<file path="src/rtl/bcd_down_counter_pkg.sv">
// Shared definitions for the BCD down counter: FSM state type, decade
// width, largest legal BCD digit and the nibble clamp helper.
package bcd_down_counter_pkg;

  localparam int DEC_W = 4;
  localparam logic [DEC_W-1:0] BCD_MAX = 4'd9;

  typedef enum logic [1:0] {
    IDLE   = 2'd0,
    RUN    = 2'd1,
    PAUSED = 2'd2,
    DONE   = 2'd3
  } state_t;

  // Any nibble above 9 is forced to 9 so a decade never holds a non-BCD code.
  function automatic logic [DEC_W-1:0] clamp_nib(input logic [DEC_W-1:0] nib);
    return (nib > BCD_MAX) ? BCD_MAX : nib;
  endfunction

endpackage

</file>
<file path="src/rtl/bcd_digit_down.sv">
// One BCD decade of the down counter. Loads a (pre-clamped) nibble or
// decrements with 0 -> 9 wrap; borrow_out asks the next decade to decrement.
module bcd_digit_down
  import bcd_down_counter_pkg::*;
(
  input  logic             clk,
  input  logic             rst,
  input  logic             dec_en,
  input  logic             load,
  input  logic [DEC_W-1:0] load_nib,
  output logic [DEC_W-1:0] nibble,
  output logic             borrow_out
);

  // Decade register: load has priority over decrement.
  always_ff @(posedge clk or negedge rst) begin
    if (!rst) begin
      nibble <= '0;
    end else if (load) begin
      nibble <= load_nib;
    end else if (dec_en) begin
      nibble <= (nibble == '0) ? BCD_MAX : nibble - 4'd1;
    end
  end

  assign borrow_out = (nibble == '0) && dec_en;

endmodule

</file>
<file path="src/rtl/bcd_down_counter.sv">
// Cascaded BCD down counter with IDLE/RUN/PAUSED/DONE control.
// Optional feature macro: BCD_AUTO_RELOAD_EN -- keeps the last loaded value
// and reloads it when the countdown wraps past zero, staying in RUN.
module bcd_down_counter
  import bcd_down_counter_pkg::*;
#(
  parameter int DIGITS = 2
) (
  input  logic                  clk,
  input  logic                  rst,
  input  logic                  load,
  input  logic [4*DIGITS-1:0]   load_val,
  input  logic                  start,
  input  logic                  pause,
  input  logic                  tick,
  output logic [4*DIGITS-1:0]   count,
  output logic                  running,
  output logic                  done,
  output logic                  zero
);

  localparam int W = DEC_W * DIGITS;

  state_t          state, state_next;
  logic            dec;
  logic            done_next;
  logic            is_one;
  logic            digit_load;
  logic [W-1:0]    digit_src;
  logic [W-1:0]    load_clamped;
  logic [DIGITS-1:0] borrow;
  logic [DIGITS-1:0] dig_en;
  logic            unused_top_borrow;

`ifdef BCD_AUTO_RELOAD_EN
  logic            reload;
  logic [W-1:0]    reload_val;
`endif

  assign zero   = (count == '0);
  assign is_one = (count == W'(1));

  // Clamp every incoming decade before it reaches a register.
  always_comb begin
    load_clamped = '0;
    for (int i = 0; i < DIGITS; i++) begin
      load_clamped[i*DEC_W +: DEC_W] = clamp_nib(load_val[i*DEC_W +: DEC_W]);
    end
  end

  // Control state, registered running flag and one-cycle done pulse.
  always_ff @(posedge clk or negedge rst) begin
    if (!rst) begin
      state   <= IDLE;
      running <= 1'b0;
      done    <= 1'b0;
    end else begin
      state   <= state_next;
      running <= (state_next == RUN);
      done    <= done_next;
    end
  end

  // Next state and datapath strobes; priority load > pause > start > tick.
  always_comb begin
    state_next = state;
    dec        = 1'b0;
    done_next  = 1'b0;
`ifdef BCD_AUTO_RELOAD_EN
    reload     = 1'b0;
`endif
    if (load) begin
      state_next = IDLE;
    end else if (pause && state == RUN) begin
      state_next = PAUSED;
    end else if (start && (state == IDLE || state == PAUSED)) begin
      state_next = zero ? DONE : RUN;
    end else if (tick && state == RUN) begin
`ifdef BCD_AUTO_RELOAD_EN
      // Zero is shown for one tick with done, then the stored value returns.
      if (zero) begin
        reload = 1'b1;
      end else begin
        dec       = 1'b1;
        done_next = is_one;
      end
`else
      dec = 1'b1;
      if (is_one) begin
        done_next  = 1'b1;
        state_next = DONE;
      end
`endif
    end
  end

`ifdef BCD_AUTO_RELOAD_EN
  // Remember the last clamped preset for automatic restart.
  always_ff @(posedge clk or negedge rst) begin
    if (!rst) begin
      reload_val <= '0;
    end else if (load) begin
      reload_val <= load_clamped;
    end
  end

  assign digit_load = load | reload;
  assign digit_src  = load ? load_clamped : reload_val;
`else
  assign digit_load = load;
  assign digit_src  = load_clamped;
`endif

  // Decade chain: the lowest decade decrements on dec, each higher one on borrow.
  for (genvar i = 0; i < DIGITS; i++) begin : g_dig
    if (i == 0) begin : g_first
      assign dig_en[i] = dec;
    end else begin : g_next
      assign dig_en[i] = borrow[i-1];
    end

    bcd_digit_down u_digit (
      .clk        (clk),
      .rst        (rst),
      .dec_en     (dig_en[i]),
      .load       (digit_load),
      .load_nib   (digit_src[i*DEC_W +: DEC_W]),
      .nibble     (count[i*DEC_W +: DEC_W]),
      .borrow_out (borrow[i])
    );
  end

  // The top decade never borrows while counting (RUN never decrements zero).
  assign unused_top_borrow = borrow[DIGITS-1];

endmodule

</file>
<file path="config.mk">
export PLATFORM = ihp-sg13g2
export DESIGN_NAME = bcd_down_counter
export DESIGN_NICKNAME = d
export VERILOG_FILES = /design/src/rtl/bcd_down_counter_pkg.sv /design/src/rtl/bcd_digit_down.sv /design/src/rtl/bcd_down_counter.sv
export SDC_FILE = /design/constraint.sdc
export NUM_CORES = 1
export LEC_CHECK = 0
export ABC_AREA = 1
export BUFFER_PORTS_ARGS = -buffer_cell sg13g2_buf_1
export CAP_MARGIN = 20
export CORE_AREA = 22 22 85 88
export DETAILED_ROUTE_END_ITERATION = 7
export DIE_AREA = 0 0 107 110
export GPL_TIMING_DRIVEN = 0
export PLACE_DENSITY = 0.6
export RECOVER_POWER = 25
export SLEW_MARGIN = 15
export SYNTH_ARGS = -nofsm -noshare
export SYNTH_HDL_FRONTEND = slang
export SYNTH_HIERARCHICAL = 1
export SYNTH_SLANG_ARGS = --single-unit
export TNS_END_PERCENT = 5
</file>
<file path="constraint.sdc">
create_clock -name clk -period 1.13 [get_ports clk]
set_input_delay 0.1695 -clock clk [delete_from_list [all_inputs] [get_ports clk]]
set_output_delay 0.1695 -clock clk [all_outputs]
set_load 0.01 [all_outputs]
</file>
<file path="ihp-sg13g2_excerpts/config.mk">
# Some lines of ihp-sg13g2/config.mk
# The design's config.mk overrides what is set with ?=.
export DONT_USE_CELLS += \
sg13g2_lgcp_1 \
sg13g2_sighold \
sg13g2_slgcp_1 \
sg13g2_dfrbp_2
export IO_PLACER_V ?= Metal2
export IO_PLACER_H ?= Metal3
export CORE_MARGIN ?= 17.5
export PLACE_DENSITY ?= 0.65
export MIN_ROUTING_LAYER    ?= Metal2
export MAX_ROUTING_LAYER    ?= Metal5
</file>
<file path="ihp-sg13g2_excerpts/tech.lef">
# Some lines of ihp-sg13g2/lef/sg13g2_tech.lef
LAYER Metal2
  TYPE ROUTING ;
  DIRECTION VERTICAL ;
  PITCH 0.48 ;
  WIDTH 0.20 ;
END Metal2
LAYER Metal3
  TYPE ROUTING ;
  DIRECTION HORIZONTAL ;
  PITCH 0.42 ;
  WIDTH 0.20 ;
END Metal3
LAYER Metal4
  TYPE ROUTING ;
  DIRECTION VERTICAL ;
  PITCH 0.48 ;
  WIDTH 0.20 ;
END Metal4
LAYER Metal5
  TYPE ROUTING ;
  DIRECTION HORIZONTAL ;
  PITCH 0.42 ;
  WIDTH 0.20 ;
END Metal5
# Some lines of ihp-sg13g2/lef/sg13g2_stdcell.lef
SITE CoreSite
  CLASS CORE ;
  SIZE 0.48 BY 3.78 ;
END CoreSite
</file>
<file path="ihp-sg13g2_excerpts/setRC.tcl">
# Some lines of ihp-sg13g2/setRC.tcl
# kohm/um and pF/um, for estimates until the routed wires are extracted.
set_layer_rc -layer Metal2 -resistance 2.53519E-03 -capacitance 1.69121E-04
set_layer_rc -layer Metal3 -resistance 1.54329E-03 -capacitance 1.82832E-04
set_layer_rc -layer Metal4 -resistance 6.31424E-04 -capacitance 1.66454E-04
set_layer_rc -layer Metal5 -resistance 6.84051E-04 -capacitance 8.57431E-05
set_wire_rc -signal -resistance 2.07259E-03 -capacitance 1.73072E-04
set_wire_rc -clock -resistance 2.48603E-03 -capacitance 1.44812E-04
</file>
<file path="ihp-sg13g2_excerpts/cells.lib">
/* Excerpt of the cell library that the flow read, with its values unchanged. It holds, for a
   selection of cell families, the type with the most instances after synthesis. Some cells of the
   worst setup path after synthesis are included. Delay tables are given for some arcs of that path.
   Everything else is left out. */
/* ihp-sg13g2/lib/sg13g2_stdcell_typ_1p20V_25C.lib */
library (sg13g2_stdcell_typ_1p20V_25C) {
  delay_model : table_lookup;
  capacitive_load_unit (1,pf);
  leakage_power_unit : "1pW";
  time_unit : "1ns";
  voltage_unit : "1V";
  nom_temperature : 25;
  nom_voltage : 1.2;
  operating_conditions (sg13g2_stdcell_typ_1p20V_25C) {
    process : 1;
    temperature : 25;
    voltage : 1.2;
  }
  lu_table_template (TIMING_DELAY_7x7ds1) {
    variable_1 : input_net_transition;
    variable_2 : total_output_net_capacitance;
  }
  cell (sg13g2_a22oi_1) {
    area : 10.8486;
    cell_leakage_power : 138.865;
    pin (Y) {
      direction : "output";
      function : "!((A1*A2)+(B1*B2))";
    }
    pin (A1) {
      direction : "input";
      capacitance : 0.00310361;
      rise_capacitance : 0.00308057;
      fall_capacitance : 0.00312665;
    }
    pin (A2) {
      direction : "input";
      capacitance : 0.00309569;
      rise_capacitance : 0.00314706;
      fall_capacitance : 0.00304433;
    }
    pin (B1) {
      direction : "input";
      capacitance : 0.00303787;
      rise_capacitance : 0.00317505;
      fall_capacitance : 0.0029007;
    }
    pin (B2) {
      direction : "input";
      capacitance : 0.00301539;
      rise_capacitance : 0.00307879;
      fall_capacitance : 0.002952;
    }
  }
  cell (sg13g2_dfrbpq_1) {
    area : 48.9888;
    cell_leakage_power : 510.516;
    pin (Q) {
      direction : "output";
      function : "IQ";
      timing () {
        related_pin : "CLK";
        timing_sense : non_unate;
        timing_type : rising_edge;
        cell_rise (TIMING_DELAY_7x7ds1) {
          index_1 ("0.0186, 0.0966, 0.174, 0.3294, 0.6408, 1.263, 2.5074");
          index_2 ("0.001, 0.0234, 0.039, 0.0648, 0.108, 0.18, 0.3");
          values ( \
            "0.156312, 0.221556, 0.264872, 0.336742, 0.456284, 0.655461, 0.98727", \
            "0.193883, 0.259702, 0.303134, 0.374646, 0.494267, 0.693571, 1.02603", \
            "0.219552, 0.28525, 0.328671, 0.400172, 0.519756, 0.718981, 1.05283", \
            "0.258003, 0.323679, 0.367198, 0.438686, 0.558207, 0.75734, 1.0894", \
            "0.313349, 0.378983, 0.422406, 0.494019, 0.613563, 0.812697, 1.14462", \
            "0.389671, 0.455303, 0.498808, 0.570266, 0.689911, 0.889149, 1.22102", \
            "0.492522, 0.55849, 0.601935, 0.673454, 0.793027, 0.992345, 1.32417" \
          );
        }
      }
    }
    pin (CLK) {
      direction : "input";
      capacitance : 0.00276968;
      rise_capacitance : 0.00296935;
      fall_capacitance : 0.00253673;
    }
    pin (D) {
      direction : "input";
      capacitance : 0.00141962;
      rise_capacitance : 0.00140953;
      fall_capacitance : 0.00142972;
    }
    pin (RESET_B) {
      direction : "input";
      capacitance : 0.00508666;
      rise_capacitance : 0.00509659;
      fall_capacitance : 0.00507838;
    }
    ff (IQ,IQN) {
      clear : "RESET_B'";
      clocked_on : "CLK";
      next_state : "D";
    }
  }
  cell (sg13g2_inv_1) {
    area : 5.4432;
    cell_leakage_power : 63.0032;
    pin (Y) {
      direction : "output";
      function : "!(A)";
    }
    pin (A) {
      direction : "input";
      capacitance : 0.00286745;
      rise_capacitance : 0.0029192;
      fall_capacitance : 0.00281571;
    }
  }
  cell (sg13g2_nand2_1) {
    area : 7.2576;
    cell_leakage_power : 81.2456;
    pin (Y) {
      direction : "output";
      function : "!(A*B)";
      timing () {
        related_pin : "A";
        timing_sense : negative_unate;
        timing_type : combinational;
        cell_rise (TIMING_DELAY_7x7ds1) {
          index_1 ("0.0186, 0.0966, 0.174, 0.3294, 0.6408, 1.263, 2.5074");
          index_2 ("0.001, 0.0234, 0.039, 0.0648, 0.108, 0.18, 0.3");
          values ( \
            "0.022718, 0.0868603, 0.130096, 0.20142, 0.320847, 0.520133, 0.85146", \
            "0.0437056, 0.129513, 0.174291, 0.246105, 0.365471, 0.565524, 0.89649", \
            "0.0541793, 0.163308, 0.213434, 0.287968, 0.407899, 0.606988, 0.938816", \
            "0.0673349, 0.215685, 0.278617, 0.36541, 0.493274, 0.695091, 1.0268", \
            "0.0822709, 0.29173, 0.37664, 0.49014, 0.644312, 0.865312, 1.20561", \
            "0.0964593, 0.388683, 0.511224, 0.665425, 0.871485, 1.1448, 1.53076", \
            "0.10454, 0.507495, 0.681373, 0.905076, 1.19194, 1.56387, 2.05647" \
          );
        }
      }
    }
    pin (A) {
      direction : "input";
      capacitance : 0.00288593;
      rise_capacitance : 0.00292764;
      fall_capacitance : 0.00284422;
    }
    pin (B) {
      direction : "input";
      capacitance : 0.00297812;
      rise_capacitance : 0.00309603;
      fall_capacitance : 0.0028602;
    }
  }
  cell (sg13g2_nor2_1) {
    area : 7.2576;
    pin (Y) {
      direction : "output";
      function : "!(A+B)";
      timing () {
        related_pin : "A";
        timing_sense : negative_unate;
        timing_type : combinational;
        cell_rise (TIMING_DELAY_7x7ds1) {
          index_1 ("0.0186, 0.0966, 0.174, 0.3294, 0.6408, 1.263, 2.5074");
          index_2 ("0.001, 0.0234, 0.039, 0.0648, 0.108, 0.18, 0.3");
          values ( \
            "0.0419479, 0.172917, 0.262696, 0.410879, 0.65908, 1.07259, 1.76256", \
            "0.0656106, 0.20404, 0.294121, 0.442904, 0.691418, 1.10509, 1.79543", \
            "0.078468, 0.231196, 0.322426, 0.471306, 0.720053, 1.13415, 1.82326", \
            "0.0942048, 0.278964, 0.376611, 0.528871, 0.778382, 1.19248, 1.88214", \
            "0.113173, 0.354733, 0.468592, 0.635964, 0.89528, 1.31255, 2.0027", \
            "0.138483, 0.462657, 0.607311, 0.806095, 1.09842, 1.54006, 2.23976", \
            "0.171975, 0.607649, 0.801928, 1.06065, 1.41535, 1.92632, 2.68189" \
          );
        }
      }
    }
    pin (A) {
      direction : "input";
      capacitance : 0.00304068;
      rise_capacitance : 0.00301218;
      fall_capacitance : 0.00306918;
    }
    pin (B) {
      direction : "input";
      capacitance : 0.00291906;
      rise_capacitance : 0.00299277;
      fall_capacitance : 0.00284534;
    }
  }
  cell (sg13g2_nor2b_1) {
    area : 9.072;
    cell_leakage_power : 130.258;
    pin (Y) {
      direction : "output";
      function : "!(A+!B_N)";
    }
    pin (A) {
      direction : "input";
      capacitance : 0.00292348;
      rise_capacitance : 0.00299738;
      fall_capacitance : 0.00284958;
    }
    pin (B_N) {
      direction : "input";
      capacitance : 0.00226593;
      rise_capacitance : 0.00229613;
      fall_capacitance : 0.00223574;
    }
  }
}
</file>
**Yosys cells after proc, flatten, opt, wreduce, memory -nomap -nowiden**

Cells that the tools add are included.
Widths: inputs -> output; s select.

- Register bits after elaboration: 12
- Bits in latches: 0
- Memory bits (writable): 0
- Memory bits (read-only): 0
- Input bits: 14
- Memories kept: 0

- Add/subtract/negate cells: 2
- Multipliers: 0
- Divide/modulo/power cells: 0
- Magnitude comparators: 2
- Eq/ne operators: 4
- Shift operators: 0
- Mux-type cells: 23
- Bitwise gates (word level): 0
- Reductions and logical operators: 11

Operators by type and width:

| operator | number |
|---|---|
| $mux 4 | 8 |
| $mux 2 | 6 |
| $mux 1 | 9 |
| $eq 8x1->1 const B | 1 |
| $gt 4x4->1 const B | 2 |
| $logic_not 4->1 | 2 |
| $logic_not 8->1 | 1 |
| $sub 4x1->4 const B | 2 |
| $eq 2x1->1 const B | 2 |
| $logic_and 1x1->1 | 4 |
| $reduce_bool 2->1 | 2 |
| $eq 2x2->1 const B | 1 |
| $logic_not 2->1 | 1 |
| $logic_or 1x1->1 | 1 |

**Logic depth before layout (Yosys ltp)**

- Word-level depth: 9
- Depth in mapped cells: 9
- Gate-level depth less buffers: 9

**Hierarchy**

Netlist, hierarchy kept.

Modules (own cells, without submodules):

| module | instances | cells each | area an instance (µm²) | seq. area each (µm²) |
|---|---|---|---|---|
| bcd_digit_down | 2 | 35 | 449.9 | 196.0 |
| bcd_down_counter | 1 | 39 | 529.8 | 196.0 |

**Worst setup path before layout**

No wires, ideal clock.

- Path type: reg2reg
- Start: reg state[0]
- End: reg g_dig[1].u_digit.nibble[3]
- Data arrival time: 0.902 ns
- Required time: 1.012 ns
- Slack: 0.111 ns
- Cell stages (with the launch flop): 9
- Path buffers: 0
- Path through: dfrbpq_1 nand3_1 nor3_1 inv_1 nor2_1 inv_1 nor2_1 nand3_1 nand2_1

- Cells in the longest elaborated chain, start to end: 8

Ends and longest elaborated chain:

| item | line | RTL |
|---|---|---|
| start, declared | bcd_down_counter.sv:24 | `state_t state, state_next;` |
| start signal, assigned | bcd_down_counter.sv:58 | `state <= state_next;` |
| $eq 2x1->1 (tied with other cells) | bcd_down_counter.sv:74, bcd_down_counter.sv:78 |  |
| $logic_and 1x1->1 / $logic_or 1x1->1 (equally long branches) | bcd_down_counter.sv:78, bcd_down_counter.sv:76 |  |
| $mux 1 / $logic_and 1x1->1 (equally long branches) | bcd_down_counter.sv:78, bcd_down_counter.sv:76 |  |
| $mux 1 | bcd_down_counter.sv:76 | `end else if (start && (state == IDLE \|\| state == PAUSED)) begin` |
| $mux 1 (*) | bcd_down_counter.sv:74 | `end else if (pause && state == RUN) begin` |
| $mux 1 (*) | bcd_down_counter.sv:72 | `if (load) begin` |
| net dec | bcd_down_counter.sv:25 | `logic dec;` |
| $logic_and 1x1->1 (*) | bcd_digit_down.sv:26 | `assign borrow_out = (nibble == '0) && dec_en;` |
| net borrow[0] | bcd_down_counter.sv:31 | `logic [DIGITS-1:0] borrow;` |
| $reduce_bool 2->1 (no source line) (*) | -- |  |
| end signal, assigned | bcd_digit_down.sv:20 | `nibble <= load_nib;` |
| end signal, assigned | bcd_digit_down.sv:22 | `nibble <= (nibble == '0) ? BCD_MAX : nibble - 4'd1;` |
| end, declared | bcd_digit_down.sv:11 | `output logic [DEC_W-1:0] nibble,` |

The timed path passes the listed nets; every way through them passes the cells marked *.
A chain may end at the register's enable or synchronous reset.

**Worst setup path after layout**

- Start: reg state[1]
- End: reg g_dig[1].u_digit.nibble[1]

Same word-level chain as after synthesis.

**Use of the excerpt's cells after synthesis**

Instances and area:

| cell type | number | area of all instances (µm²) |
|---|---|---|
| nand2_1 | 20 | 145.2 |
| inv_1 | 14 | 76.2 |
| dfrbpq_1 | 12 | 587.9 |
| nor2b_1 | 10 | 90.7 |
| nor2_1 | 6 | 43.5 |
| a22oi_1 | 4 | 43.4 |
| other types (13) | 43 | 442.7 |
| all cells | 109 | 1429.6 |

**Worst setup path after synthesis, arc by arc**

No wires, ideal clock.

- Path type: reg2reg
- Launch clock arrival: 0.0000 ns

Arcs:

| cell type | arc | edge in and out | input transition (ns) | load capacitance (pF) | arc delay (ns) | output arrival (ns) |
|---|---|---|---|---|---|---|
| dfrbpq_1 | CLK -> Q | rise -> rise | 0.0000 | 0.0122 | 0.1798 | 0.1798 |
| nand3_1 | B -> Y | rise -> fall | 0.0599 | 0.0085 | 0.1138 | 0.2936 |
| nor3_1 | B -> Y | fall -> rise | 0.0966 | 0.0087 | 0.1658 | 0.4594 |
| inv_1 | A -> Y | rise -> fall | 0.1508 | 0.0059 | 0.0679 | 0.5273 |
| nor2_1 | A -> Y | fall -> rise | 0.0481 | 0.0087 | 0.0967 | 0.6240 |
| inv_1 | A -> Y | rise -> fall | 0.0982 | 0.0059 | 0.0572 | 0.6812 |
| nor2_1 | B -> Y | fall -> rise | 0.0394 | 0.0094 | 0.0922 | 0.7734 |
| nand3_1 | C -> Y | rise -> fall | 0.0974 | 0.0028 | 0.0947 | 0.8680 |
| nand2_1 | A -> Y | fall -> rise | 0.0537 | 0.0014 | 0.0335 | 0.9016 |

- Data arrival time: 0.9016 ns
- Required time: 1.0121 ns
- Slack: 0.1105 ns

==> results.cfg <==
[placed_design]
gp_congestion = 0.5050
io_buffers = 24
dpl.cell_count = 136
dp_hpwl_um = 2329

[setup_path]
cp-start-kind = flop
critPathMaxStageDelay_ns = 0.21
worstPathCellList = inv_4 > nand3_1 > nor3_2 > inv_1 > nor2_2 > inv_1 > nor2_2 > nand3_1 > nand2_1
crit_path_end_kind = flop
criticalPathCategory = flop to flop
cp_data_required_time_ns = 1.18
crit_slowest_cell = dfrbpq_1
cpLargestDelayFamily = simple AND/OR/NAND/NOR gates
cp.buffers_inverters = 3
critical_path_arrival_ns = 1.11
cp_max_fo = 3

[route]
dr_wl_metal3_um = 1226
wl_um = 2823
metal2Wirelength_um = 1545
wl_metal4_um = 51
ant_nets = 0
dr.pass1.iters = 4
num_vias = 753
first_iter_violations = 48
avgViaCountPerCell = 5.379
wl_per_cell_um = 20.16
drc = 0

[clock_tree]
cts_tree = done
cts_made_buffers = 3
clk_pin_slew_worst_paths_ns = 0.07
htree_levels = 1
cts_hold_buf = 0
root_buffer = buf_2
clk_latency_ns = 0.17
cts.sinks = 12
ctsLongestPathBuffers = 2

[synth]
synthesis.nets = 122
synthCells = 108
synth_area_per_cell_um2 = 13.17
synth_area_um2 = 1422
synth-warning-count = 5

[power]
p_per_area_nw_per_um2 = 568.7
peakVddDrop_v = 0.004429
p_leak_nw = 148.3

[finish]
areaGrowthSynthToFinish_pct = 17.98
layout-drive-gt1-share_pct = 17.86
diodes = 0
n_fill_cell = 281
final_cells = 140
nets = 156
ff_latch_area_um2 = 587.9
final_util_pct = 41.54
multi_input_area_um2 = 762.0

[grt]
grt_pass1_vias = 754
gr-total-overflow = 0
grt_max_degree = 9
antenna_found_initial = 0
grt_pass1_wl_um = 4528
grtUsageTotal_pct = 3.540

[floorplanning]
die_w_um = 107
pin_count = 25
core-area_um2 = 4041
initial_utilization_pct = 35.20
dieArea_um2 = 11770
die_y_um = 110
placementRows = 17
nWellTaps = 0

[sta]
period_share_pct = 93.04
holdWs_ns = 0.2612
max_freq_mhz = 951.1
maxSlewHeadroom_pct = 90.75
drv_fanout = 0
final_max_slew_viol_count = 0
finalClockSkew_ns = 0.0009309
setup_viol = 0
fin_crit_ns = 1.051
worst_slew_pin_slew_ns = 0.2319
finalHoldViolCount = 0

[run_status]
status = complete, no violations

[flow_run]
max_cap_violations = 0

[min_path]
hold_path_class = input port to flop
==> worst paths after layout <==
kind | endpoint | start | slack, ns | depth (start not counted)
max | g_dig[1].u_digit/nibble[1] | state[1] | 0.08 | 9
min | g_dig[1].u_digit/nibble[3] | load_val[7] | 0.26 | 3
max reg2reg | g_dig[1].u_digit/nibble[1] | state[1] | 0.08 | 9
min reg2reg | g_dig[0].u_digit/nibble[2] | g_dig[0].u_digit/nibble[2] | 0.35 | 2
max in group asynchronous | g_dig[1].u_digit/nibble[1] | rst | 0.68 | 2
min in group asynchronous | g_dig[1].u_digit/nibble[2] | rst | 0.33 | 2
==> power by group <==
group          switching, mW  internal [mW]
combinational         0.0957         0.0770
clock                 0.0842         0.0532
sequential            0.0314          0.613
total                  0.211          0.743
==> flip-flops by register name (all words and copies together) (netlist names) <==
| signal | flops |
|---|---|
| done | 1 |
| g_dig.u_digit/nibble | 8 |
| state | 2 |
| running | 1 |
==> through the flow <==
stage | cell area [um^2] | TNS (ns) | setup slack (ns) | power [mW]
after CTS | 1664 | 0 | 0.01544 | 0.9606
after global placement | 1597 | -0.5516 | -0.1556 | 0.8179
after global routing | 1678 | -0.006803 | -0.006283 | 0.9949
final | 1678 | 0 | 0.07860 | 0.9545
after floorplan | 1422 | 0 | 0.1248 | 0.7588
after detailed placement | 1626 | -1.714 | -0.3225 | 0.8258
==> cells in the final DEF, fill, tap and decap left out, types with 2 or more instances in the layout <==
cell and n:
inv_1 14, a21oi_1 2, nor2b_1 10, o21ai_1 3
nand2b_1 4, nand3_1 12, dfrbpq_1 12, buf_2 5
nand2_2 3, nor2_1 3, nor3_1 2, a22oi_1 4
buf_1 27, nand2_1 20, xnor2_1 2, nor2_2 11
==> final cells by class <==
| cell class | instances | share of cell area [%] |
|---|---|---|
| Multi-Input combinational cell | 81 | 45.41 |
| Sequential cell | 12 | 35.03 |
| Timing Repair Buffer | 29 | 12.76 |
| Inverter | 15 | 5.189 |
| Clock buffer | 3 | 1.622 |
==> timing repair <==
| action | 4_1_cts | 5_1_grt |
|---|---|---|
| pin swaps | 2 | 1 |
| resized for setup | 3 | 2 |
| setup endpoints to repair | 4 | 4 |
| setup buffers | 0 | 1 |
==> per-layer routing <==
layer / GRT usage [%] / part of all wire [%]
Metal5: 0 / 0
Metal4: 0 / 1.8
Metal3: 5.096 / 43
Metal2: 9.559 / 55
==> worst reg2reg max path, delay by kind of cell (launching register included) <==
kind | cells | stage delay [ns]
and+or+nand+nor | 6 | 0.55
DFF | 1 | 0.21
buffers and inverters | 3 | 0.16
(Power assumes the default switching activity.)
